### config.mk
export PLATFORM = ihp-sg13g2
export DESIGN_NAME = stego_decode_sched
export DESIGN_NICKNAME = d
export VERILOG_FILES = /design/src/rtl/stego_pkg.sv /design/src/rtl/stego_rr_arbiter.sv /design/src/rtl/stego_decode_sched.sv
export SDC_FILE = /design/constraint.sdc
export NUM_CORES = 1
export LEC_CHECK = 0
export ABC_CLOCK_PERIOD_IN_PS = 4700
export BUFFER_PORTS_ARGS = -buffer_cell sg13g2_buf_4
export CAP_MARGIN = 20
export CELL_PAD_IN_SITES_DETAIL_PLACEMENT = 1
export CELL_PAD_IN_SITES_GLOBAL_PLACEMENT = 2
export CORE_MARGIN = 24
export CORE_UTILIZATION = 40
export CTS_BUF_LIST = sg13g2_buf_8
export DETAILED_ROUTE_END_ITERATION = 8
export HOLD_SLACK_MARGIN = 0.03
export PLACE_DENSITY = 0.86
export SYNTH_ARGS = -nofsm -noshare
export SYNTH_HDL_FRONTEND = slang
export SYNTH_SLANG_ARGS = --single-unit
### constraint.sdc
create_clock -name clk -period 4.7 [get_ports clk]
set_input_delay 0.235 -clock clk [delete_from_list [all_inputs] [get_ports clk]]
set_output_delay 0.235 -clock clk [all_outputs]
set_load 0.01 [all_outputs]
### src/rtl/stego_pkg.sv
// Shared types and constants for the 2-bit LSB stego extraction scheduler.
package stego_pkg;

    typedef enum logic [1:0] {IDLE, HDR, PAYLOAD, DONE} state_t;

    localparam int LEN_W_DEF     = 24;
    localparam int HDR_SYMS      = LEN_W_DEF / 2;
    localparam int SYMS_PER_BYTE = 4;

    localparam logic [7:0] LFSR_SEED = 8'hA5;
    localparam logic [7:0] LFSR_TAPS = 8'hB8;

    // Right-shifting Galois LFSR step.
    function automatic logic [7:0] lfsr_step(input logic [7:0] s);
        return (s >> 1) ^ (s[0] ? LFSR_TAPS : 8'h00);
    endfunction

endpackage

### src/rtl/stego_rr_arbiter.sv
// Round-robin selector: first requester at or after (last_winner+1) mod N_REQ, one-hot.
module stego_rr_arbiter
#(
    parameter int N_REQ = 2
) (
    input  logic [N_REQ-1:0]         req,
    input  logic [$clog2(N_REQ)-1:0] last_winner,
    input  logic                     enable,
    output logic [N_REQ-1:0]         grant
);

    int   idx;
    logic found;

    always_comb begin
        grant = '0;
        found = 1'b0;
        idx   = 0;
        for (int k = 1; k <= N_REQ; k++) begin
            idx = int'(last_winner) + k;
            if (idx >= N_REQ) idx = idx - N_REQ;
            if (enable && !found && req[idx]) begin
                grant[idx] = 1'b1;
                found      = 1'b1;
            end
        end
    end

endmodule

### src/rtl/stego_decode_sched.sv
// Arbitrated header/payload controller for the 2-bit LSB stego extraction path.
// Define STEGO_SCHED_XOR_DESCRAMBLE_EN to XOR each payload byte with an LFSR keystream.
module stego_decode_sched
    import stego_pkg::*;
#(
    parameter int N_REQ        = 2,
    parameter int LEN_W        = LEN_W_DEF,
    parameter int MAX_LEN_BITS = 2097152
) (
    input  logic                 clk,
    input  logic                 reset,
    input  logic [N_REQ-1:0]     req,
    input  logic [N_REQ-1:0]     src_valid,
    input  logic [8*N_REQ-1:0]   src_data,
    output logic [N_REQ-1:0]     src_ready,
    output logic [N_REQ-1:0]     grant,
    output logic                 out_valid,
    output logic [7:0]           out_data,
    output logic                 out_last,
    input  logic                 out_ready,
    input  logic                 abort,
    output logic                 busy,
    output logic [LEN_W-1:0]     msg_len,
    output logic                 done,
    output logic                 err_len
);

    localparam int IW    = $clog2(N_REQ);
    localparam int HDR_N = LEN_W / 2;
    localparam int HW    = $clog2(HDR_N + 1);
    localparam logic [LEN_W:0]   MAX_L = (LEN_W+1)'(MAX_LEN_BITS);
    localparam logic [LEN_W-1:0] TWO   = LEN_W'(2);

    state_t             state, state_nxt;
    logic [N_REQ-1:0]   grant_q, arb_grant;
    logic [IW-1:0]      gidx, arb_idx, last_winner;
    logic [HW-1:0]      hdr_cnt;
    logic [LEN_W-1:0]   remaining, rem_sub, len_new;
    logic [1:0]         slot, sym, sym_eff;
    logic [7:0]         asm_q, asm_nxt, out_byte;
    logic               xfer, hdr_last, too_long, would_complete, slot_full;
    logic               unused_src;

    assign unused_src = ^src_data;
    assign grant      = grant_q;
    assign busy       = (state != IDLE);

    stego_rr_arbiter #(.N_REQ(N_REQ)) u_arb (
        .req         (req),
        .last_winner (last_winner),
        .enable      (state == IDLE),
        .grant       (arb_grant)
    );

    always_comb begin
        arb_idx = '0;
        for (int i = 0; i < N_REQ; i++)
            if (arb_grant[i]) arb_idx = IW'(i);
    end

    always_comb begin
        sym = 2'b00;
        for (int i = 0; i < N_REQ; i++)
            if (gidx == IW'(i)) sym = src_data[8*i +: 2];
    end

    assign hdr_last       = (hdr_cnt == HW'(1));
    assign len_new        = {msg_len[LEN_W-3:0], sym};
    assign too_long       = {1'b0, len_new} > MAX_L;
    // An odd trailing bit uses only the symbol's upper bit.
    assign sym_eff        = (remaining == LEN_W'(1)) ? {sym[1], 1'b0} : sym;
    assign rem_sub        = (remaining >= TWO) ? remaining - TWO : '0;
    assign slot_full      = (slot == 2'(SYMS_PER_BYTE - 1));
    assign would_complete = slot_full || (remaining <= TWO);

    always_comb begin
        asm_nxt = asm_q;
        case (slot)
            2'd0:    asm_nxt = {sym_eff, asm_q[5:0]};
            2'd1:    asm_nxt = {asm_q[7:6], sym_eff, asm_q[3:0]};
            2'd2:    asm_nxt = {asm_q[7:4], sym_eff, asm_q[1:0]};
            default: asm_nxt = {asm_q[7:2], sym_eff};
        endcase
    end

`ifdef STEGO_SCHED_XOR_DESCRAMBLE_EN
    logic [7:0] lfsr;
    assign out_byte = asm_nxt ^ lfsr;
`else
    assign out_byte = asm_nxt;
`endif

    always_ff @(posedge clk or posedge reset) begin
        if (reset) state <= IDLE;
        else       state <= state_nxt;
    end

    always_comb begin
        state_nxt = state;
        src_ready = '0;
        case (state)
            HDR:     src_ready = grant_q;
            PAYLOAD: if (remaining != '0 && !(would_complete && out_valid && !out_ready))
                         src_ready = grant_q;
            default: ;
        endcase
        if (abort && state != IDLE) src_ready = '0;
        xfer = |(src_valid & src_ready);

        case (state)
            IDLE:    if (|req) state_nxt = HDR;
            HDR:     if (xfer && hdr_last) begin
                         if (len_new == '0)  state_nxt = DONE;
                         else if (too_long)  state_nxt = IDLE;
                         else                state_nxt = PAYLOAD;
                     end
            PAYLOAD: if (out_valid && out_ready && out_last) state_nxt = DONE;
            DONE:    state_nxt = IDLE;
            default: state_nxt = IDLE;
        endcase
        if (abort && state != IDLE) state_nxt = IDLE;
    end

    // last_winner resets to N_REQ-1 so the first search starts at index 0.
    always_ff @(posedge clk or posedge reset) begin
        if (reset) begin
            grant_q     <= '0;
            gidx        <= '0;
            last_winner <= IW'(N_REQ - 1);
            hdr_cnt     <= '0;
            msg_len     <= '0;
            remaining   <= '0;
            slot        <= '0;
            asm_q       <= '0;
            out_valid   <= 1'b0;
            out_data    <= '0;
            out_last    <= 1'b0;
            done        <= 1'b0;
            err_len     <= 1'b0;
`ifdef STEGO_SCHED_XOR_DESCRAMBLE_EN
            lfsr        <= LFSR_SEED;
`endif
        end else begin
            done    <= 1'b0;
            err_len <= 1'b0;
            if (out_valid && out_ready) begin
                out_valid <= 1'b0;
                out_last  <= 1'b0;
            end
            case (state)
                IDLE: if (|req) begin
                    grant_q <= arb_grant;
                    gidx    <= arb_idx;
                    hdr_cnt <= HW'(HDR_N);
                end
                HDR: if (xfer) begin
                    msg_len <= len_new;
                    hdr_cnt <= hdr_cnt - 1'b1;
                    if (hdr_last && len_new != '0) begin
                        if (too_long) begin
                            err_len     <= 1'b1;
                            grant_q     <= '0;
                            last_winner <= gidx;
                        end else begin
                            remaining <= len_new;
                            slot      <= '0;
                            asm_q     <= '0;
`ifdef STEGO_SCHED_XOR_DESCRAMBLE_EN
                            lfsr      <= LFSR_SEED;
`endif
                        end
                    end
                end
                PAYLOAD: if (xfer) begin
                    remaining <= rem_sub;
                    if (slot_full || rem_sub == '0) begin
                        out_data  <= out_byte;
                        out_valid <= 1'b1;
                        out_last  <= (rem_sub == '0);
                        asm_q     <= '0;
                        slot      <= '0;
`ifdef STEGO_SCHED_XOR_DESCRAMBLE_EN
                        lfsr      <= lfsr_step(lfsr);
`endif
                    end else begin
                        asm_q <= asm_nxt;
                        slot  <= slot + 2'd1;
                    end
                end
                DONE: begin
                    done        <= 1'b1;
                    grant_q     <= '0;
                    last_winner <= gidx;
                end
                default: ;
            endcase
            if (abort && state != IDLE) begin
                out_valid   <= 1'b0;
                out_last    <= 1'b0;
                grant_q     <= '0;
                last_winner <= gidx;
                done        <= 1'b0;
                err_len     <= 1'b0;
            end
        end
    end

endmodule

# [After elaboration in Yosys (flattened, before gate mapping)]
# Index checks and enable logic that the tools add are counted.
[totals] out_inout_bits=41 inputBits=24 regBits=80 elab_cells=168
[classes] add_sub_neg=7 n_reduce_logical=39 n_mux=78 n_bitwise=2 order_cmp=9 eq_ne=19
[op_table] operator="$mux W24" count=5
[op_table] operator="$ge A32 B1 Y1 const B" count=2
[op_table] operator="$ge A32 B3 Y1 const B" count=2
[op_table] operator="$lt A32 B3 Y1 const B" count=2
[op_table] operator="$mux W32" count=2
[op_table] operator="$sub A32 B3 Y32 const B" count=2
[op_table] operator="$logic_not A24 Y1" count=2
[op_table] operator="$pmux W24 S2" count=1
[op_table] operator="$reduce_bool A24 Y1" count=2
[op_table] operator="$mux W2" count=21
[op_table] operator="$mux W8" count=5
[op_table] operator="$mux W1" count=32
[op_table] operator="$eq A24 B1 Y1 const B" count=1
[op_table] operator="$ge A24 B2 Y1 const B" count=1
[op_table] operator="$gt A24 B22 Y1 const B" count=1
[op_table] operator="$le A24 B2 Y1 const B" count=1
[op_table] operator="$pmux W8 S3" count=1
[op_table] operator="$sub A24 B2 Y24 const B" count=1
[op_table] operator="$ne A3 B3 Y1 const B" count=6
[op_table] operator="$pmux W8 S2" count=1
[op_table] operator="$logic_and A1 B1 Y1" count=13
[op_table] operator="$ne A2 B2 Y1 const B" count=5
[op_table] operator="$reduce_and A5 Y1" count=2
[op_table] operator="$reduce_and A3 Y1" count=3
[op_table] operator="25 further kinds" count=40

# [Longest topological paths before layout]
# Gate-level depths: netlist of the first run.
[logic_depth] word_depth=15 ltp_mapped=10 mapped_depth_nobuf=6

# [By module]
# Synthesis of the first run repeated with hierarchy kept, for this count alone.
[unflattened] cells_unflattened=458 hier_area_um2=7977.2
[modules_own_cells] module="stego_decode_sched" cells_per_inst=453 area_each_um2=7921.0 seq_area_each_um2=3919.1 instances=1
[modules_own_cells] module="stego_rr_arbiter" cells_per_inst=5 area_each_um2=56.2 seq_area_each_um2=0.0 instances=1

# [Worst setup path before layout of the first run]
# Ideal clock, no wire load.
[synth_timing] path_type="register -> register" from="reg msg_len[18]" to="reg remaining[17]" arrival_time_ns=1.277 path_buffers=2 required_ns=4.583 period_less_slack_ns=1.394 slack_ns=3.306 setup_time_ns=0.117 stages_incl_launch_ff=9 path_cell_list="dfrbpq_1 nor4_1 nand4_1 or3_1 a221oi_1 buf_4 buf_8 nand3b_1 a21o_1"
[synth_between] elab_chain_cells=4 elab_cells_between_ends=6 classes_between="1 x order compare; 2 x eq/ne; 3 x reduce/logical"
[synth_rtl] item="start: declaration" line_no="stego_decode_sched.sv:23" text="output logic [LEN_W-1:0] msg_len,"
[synth_rtl] item="start signal: assignment" line_no="stego_decode_sched.sv:157" text="msg_len <= len_new;"
[synth_rtl] item="branches (longest 3 deep; another with $gt A24 B22 Y1)"
[synth_rtl] item="$reduce_and A5 Y1 (no line) *"
[synth_rtl] item="end signal: assignment" line_no="stego_decode_sched.sv:165" text="remaining <= len_new;"
[synth_rtl] item="end signal: assignment" line_no="stego_decode_sched.sv:175" text="remaining <= rem_sub;"
[synth_rtl] item="end: declaration" line_no="stego_decode_sched.sv:38" text="logic [LEN_W-1:0] remaining, rem_sub, len_new;"
# Every way passes the cells marked *.
# A chain may end at the register's enable or synchronous reset.

# [Worst setup path in the final report of the first run]
[layout_timing] from="reg msg_len[3]" to="reg remaining[8]"
# The elaborated chain is that of the path after synthesis.

==> metrics.csv, run 1 <==
metric;value;unit
port_buffers;52;
die_height;194;um
grt_max_degree;17;
synthTopCellsByCount;80 x dfrbpq_1, 52 x o21ai_1, 34 x mux2_1;
max_cap_viol_count;0;
cts_root_buffer;buf_8;
grt_pass1_wl;30000;um
critical_path_required;4.81;ns
hold_violations;0;
cts_sinks;80;
tns;0;ns
ys_seq_area_frac;0.461;
start_util;0.418;
drv_fanout;1;
layout.nets;610;
drc;0;
place_area;9120;um2
fin_util;0.468;
clkTransAtPathRegs;0.03;ns
power_density;199;nW/um2
cts_setup_buffers;0;
wl_per_cell;32.5;um
reg2reg_slack;2.52;ns
worstMarginPinSlew;0.562;ns
irDropWorstVdd;4.24;mV
synth_area_leaders;dfrbpq_1 46%, mux2_1 7.3%, o21ai_1 5.5%, a21o_1 3.3%, buf_8 3.1%;
fmax;460;MHz
holdPathStages;2;
grt_setup_unrepaired;false;
die-area;37600;um2
dp_hpwl;14500;um
yosys_warnings;1;
drv_slew;0;
cts_hold_buf;0;
worst-endpoint-arrival;2.29;ns
core-area;20300;um2
yosys.cell_types.count;33;
crit_chain;nor4_1, nand4_1, or3_1, a221oi_1, buf_1, buf_1, buf_1, nand3b_1, a21o_1;
h-tree-depth;4;
drtAntennaViolNets;0;
synth_top_area_share;0.461;
ff2ff_path_depth;9;
stdcell_area;9520;um2
cp-end-kind;register;
regToRegStartpoint;msg_len[3];
max_stage_delay;0.34;ns
gp_congestion;0.484;
crit_path_max_fanout;8;
grt.total_usage;0.0704;
grt_overflow_total;0;
first_pass_iters;4;
synth-seq-cells;80;
worstSetupPathType;register to register;
violations;fanout limit;
wl_metal4;481;um
crit_path_top_delay_cell;a221oi_1;
place_ws;2.49;ns
n_antenna_cell;0;
area.growth.synth_to_final;11.9;%
holdWs;0.173;ns
drive_gt1_frac;0.144;
hp-start;abort;
netlist_area;8510;um2
synth_ff_type;dfrbpq_1;
wirelength_metal2;10100;um
ios;65;
fillers;1389;
die_x;194;um
post_cts_resized;0;
p_leak;673;nW
finClkSkew;0.0105;ns
r2r_end;remaining[8];
synth_top_cell_by_area;dfrbpq_1;
max_slew_margin;0.776;
viasPerCell;6.90;
grt_pass1_vias;4266;
setup_slack;2.52;ns
critPathMostFrequentCell;buf_1;
clkLatencyLatePin;0.23;ns
tap_cells;0;
route.metal3.wl;8420;um
hp-class;input pin to register;
startpoint_type;register;
fin_crit;2.18;ns
first_iter_violations;193;
drt_wl_total;19000;um
yosysMostFrequentCell;dfrbpq_1;
cts_tree;done;
synth.avg_cell_area;16.9;um2
setup_viol;0;
clock_path_buffers;2;
synthCells;504;
num_vias;4032;
synth_nets;528;
min_to;state[1];
rows;37;
status;complete, but fails checks;
antenna_found_initial;0;
cts_made_buffers;17;
period_share;0.463;
## worst max path at each step
stage / startpoint / to / slack [ns]
4_1_cts: msg_len[3] / remaining[8] / 2.51
3_3_place_gp: msg_len[3] / remaining[8] / 2.54
3_5_place_dp: msg_len[3] / remaining[8] / 2.49
6_report: msg_len[3] / remaining[8] / 2.52
5_1_grt: msg_len[3] / remaining[8] / 2.26
2_1_floorplan: reset / asm_q[0] / 2.87
## logic make-up (layout without fill, tap and decap cells)
kind of cell,Yosys count,in the layout,synth area share
AOI/OAI and AO/OA,127,127,0.159
buffers and inverters,61,141,0.0732
DFF,80,80,0.461
muxes,34,34,0.0725
and+or+nand+nor,202,202,0.234
## routing by layer
metal	up-vias	part of all wire	track usage
Metal5	-	0	0
Metal4	0	0.025	0.000480
Metal3	74	0.44	0.108
Metal2	1909	0.53	0.182
Metal1	2049	-	-
## layout by cell type (no fill, tap or decap), drive strengths merged
master  netlist  layout
nand4        11      11
a21o         23      23
nand2b       11      11
inv          23      23
nand2        33      33
nor4         11      11
and3          2       2
a221oi       13      13
nor3         29      29
and2          8       8
mux2         34      34
nand3         9       9
o21ai        52      52
a21oi        21      21
nand3b       19      19
buf          38     118
a22oi        18      18
nor2b        14      14
or3          10      10
nor2         31      31
and4          4       4
or2           7       7
dfrbpq       80      80
or4           3       3
## flip-flops by register name (all words and copies together) (netlist names), 2 cells and up
name	count
msg_len	24
remaining	24
asm_q	8
out_data	8
hdr_cnt	4
grant	2
slot	2
state	2
## where the power goes
group | switching (mW) | internal, mW | total (mW)
clock network | 0.180 | 0.263 | 0.444
logic | 0.175 | 0.174 | 0.349
registers | 0.0816 | 1.02 | 1.10
total | 0.437 | 1.45 | 1.89
## through the flow
stage	std cells	power, mW
2_1_floorplan	504	1.29
3_3_place_gp	567	1.45
3_5_place_dp	567	1.46
4_1_cts	584	1.91
5_1_grt	584	1.98
6_report	584	1.89
## final cells by class
| type | count | area, um2 | share of cell area |
|---|---|---|---|
| Timing Repair Buffer | 101 | 1110 | 0.117 |
| Sequential cell | 80 | 3920 | 0.412 |
| Multi-Input combinational cell | 363 | 3960 | 0.416 |
| Inverter | 23 | 125 | 0.0132 |
| Clock buffer | 17 | 401 | 0.0421 |
## critical path: cells and delay by family (launching register included)
family,cells,cell delay [ns]
buf+inv,3,0.59
simple gates,4,0.76
compound gates,2,0.45
flops,1,0.26
Note: power is estimated with default switching activity, not from simulation.
==> inputs of run 2 (changes only) <==
--- a/config.mk
+++ b/config.mk
@@ -5,17 +5,17 @@
 export SDC_FILE = /design/constraint.sdc
 export NUM_CORES = 1
 export LEC_CHECK = 0
-export ABC_CLOCK_PERIOD_IN_PS = 4700
+export ABC_CLOCK_PERIOD_IN_PS = 2000
 export BUFFER_PORTS_ARGS = -buffer_cell sg13g2_buf_4
 export CAP_MARGIN = 20
 export CELL_PAD_IN_SITES_DETAIL_PLACEMENT = 1
 export CELL_PAD_IN_SITES_GLOBAL_PLACEMENT = 2
 export CORE_MARGIN = 24
-export CORE_UTILIZATION = 40
+export CORE_UTILIZATION = 36
 export CTS_BUF_LIST = sg13g2_buf_8
 export DETAILED_ROUTE_END_ITERATION = 8
 export HOLD_SLACK_MARGIN = 0.03
-export PLACE_DENSITY = 0.86
+export PLACE_DENSITY = 0.82
 export SYNTH_ARGS = -nofsm -noshare
 export SYNTH_HDL_FRONTEND = slang
 export SYNTH_SLANG_ARGS = --single-unit
==> constraint.sdc (replaced) <==
create_clock -name clk -period 2 [get_ports clk]
set_input_delay 0.1 -clock clk [delete_from_list [all_inputs] [get_ports clk]]
set_output_delay 0.1 -clock clk [all_outputs]
set_load 0.01 [all_outputs]
==> run 2 against run 1 <==
  * The flow still finishes with violations (fanout limit)
  * Core utilization fell by 4.8 points
  * Clock skew fell by 0.0046 ns
  * Sequential share of layout area fell by 0.94 points
  * Clock-buffer cell count did not move
  * Sequential power rose by 130%
  * Critical endpoint is now asm_q[6]
  * Largest cell class unchanged
  * Largest power group unchanged
==> metrics.csv, run 2 (synthesis results as in run 1) <==
metric;value;unit;change
status;complete, but fails checks;;
violations;fanout limit;;
area.growth.synth_to_final;14.5;%;
final_common_cell;dfrbpq_1;;
clkTransAtPathRegs;0.03;ns;about the same
drc;0;;unchanged
crit_path_max_fanout;8;;unchanged
regToRegStartpoint;msg_len[9];;
fin_crit;1.82;ns;-0.357 ns
drv_slew;0;;unchanged
cp-end-kind;register;;
power_density;460;nW/um2;+130%
ios;65;;unchanged
top_regs;msg_len (24), remaining (24);;
die-area;40700;um2;+8.3%
max_cap_viol_count;0;;unchanged
worst-endpoint-arrival;1.92;ns;-0.37 ns
crit_cells;9;;unchanged
start_util;0.366;;-0.0519
route.metal3.wl;8690;um;+3.2%
setup_viol;0;;unchanged
dp_hpwl;15200;um;+4.3%
die_height;202;um;+4.1%
total_power;4.48;mW;+140%
worstMarginPinSlew;0.438;ns;-0.125 ns
first_iter_violations;177;;-8.3%
tns;0;ns;unchanged
ff2ff_path_depth;9;;unchanged
crit_chain;nor4_1, nand2b_1, or3_1, a221oi_1, buf_2, buf_2, buf_1, o21ai_1, o21ai_1;;
irDropWorstVdd;16.0;mV;+280%
layout.nets;633;;+3.8%
fin_util;0.420;;-0.0485
drt_wl_total;19400;um;+2.4%
tap_cells;0;;unchanged
viasPerCell;6.71;;-2.8%
n_antenna_cell;0;;unchanged
cts_root_buffer;buf_8;;
finClkSkew;0.00590;ns;-0.00456 ns
port_buffers;52;;unchanged
cts_made_buffers;17;;unchanged
grt_setup_unrepaired;false;;
cts_sinks;80;;unchanged
die_x;202;um;+4.1%
cts_tree;done;;
grt_overflow_total;0;;unchanged
post_cts_resized;0;;unchanged
path_buf_inv;3;;unchanged
hp-start;req[1];;
wl_metal4;187;um;-61%
p_leak;838;nW;+25%
setup_slack;0.182;ns;-2.34 ns
holdPathStages;3;;+1
clkLatencyLatePin;0.23;ns;about the same
crit_start;msg_len[9];;
max_slew_margin;0.825;;+0.0498
critical_path_required;2.10;ns;-2.71 ns
num_vias;4072;;+0.99%
drive_gt1_frac;0.155;;+0.0110
h-tree-depth;4;;unchanged
layout_common_cells;80 x dfrbpq_1, 60 x buf_1, 53 x buf_4;;
startpoint_type;register;;
hp-class;input pin to register;;
worstSetupPathType;register to register;;
holdWs;0.0610;ns;-0.112 ns
max_stage_delay;0.27;ns;-0.07 ns
drtAntennaViolNets;0;;unchanged
grt_max_degree;17;;unchanged
wl_per_cell;32.0;um;-1.5%
gp_congestion;0.511;;+5.6%
grt_pass1_vias;4399;;+3.1%
hold_violations;0;;unchanged
rows;40;;+8.1%
core-area;23200;um2;+14%
place_ws;0.129;ns;-2.37 ns
clock_path_buffers;2;;unchanged
crit_path_top_delay_cell;nor4_1;;
path_delay_family;simple AND/OR/NAND/NOR gates;;
fmax;550;MHz;+20%
period_share;0.909;;+0.446
antenna_found_initial;0;;unchanged
wirelength_metal2;10500;um;+4.7%
grt.total_usage;0.0646;;-0.00576
drv_fanout;1;;unchanged
first_pass_iters;4;;unchanged
grt_pass1_wl;30700;um;+2.3%
==> run 2: metal layers <==
| metal | vias to the layer above | share of wire | GRT usage |
|---|---|---|---|
| Metal5 | - | 0 | 0 |
| Metal4 | 0 | 0.0096 | 0 |
| Metal3 | 29 | 0.45 | 0.103 |
| Metal2 | 1945 | 0.54 | 0.161 |
| Metal1 | 2098 | - | - |
==> run 2: report_power, final <==
group,switching (mW),internal [mW]
combinational,0.475,0.440
clock,0.417,0.618
sequential,0.144,2.39
==> run 2: layout make-up <==
| type | count | area, um2 |
|---|---|---|
| timing repair buffer | 124 | 1330 |
| fill | 1630 | 13500 |
| inverter | 23 | 125 |
| multi-input combinational | 363 | 3960 |
| clock buffer | 17 | 401 |
| sequential | 80 | 3920 |
==> run 2: worst paths after layout <==
kind	to	slack [ns]
min	grant[1]	0.06
min reg2reg	asm_q[0]	0.26
min in group asynchronous	msg_len[9]	0.18
max	asm_q[6]	0.18
max reg2reg	asm_q[6]	0.18
max in group asynchronous	out_data[2]	1.26
==> run 2: tightest hold or removal path, delay by kind of cell <==
family	cells	cell delay (ns)
AO/OA/AOI/OAI	1	0.05
buffers and inverters	1	0.06
AND/OR/NAND/NOR	1	0.05
==> run 2: stage by stage <==
| step | instance area (um2) | instances |
|---|---|---|
| detailed placement | 9290 | 586 |
| floorplan | 8510 | 504 |
| global route | 9740 | 607 |
| CTS | 9710 | 604 |
| global placement | 9290 | 586 |
| finish | 9740 | 607 |
==> run 2: timing repair <==
item / 4_1_cts / 5_1_grt
setup endpoints to repair: 0 / 2
hold buffers: 1 / 1
hold endpoints to repair: 1 / 1
setup buffers: 0 / 2
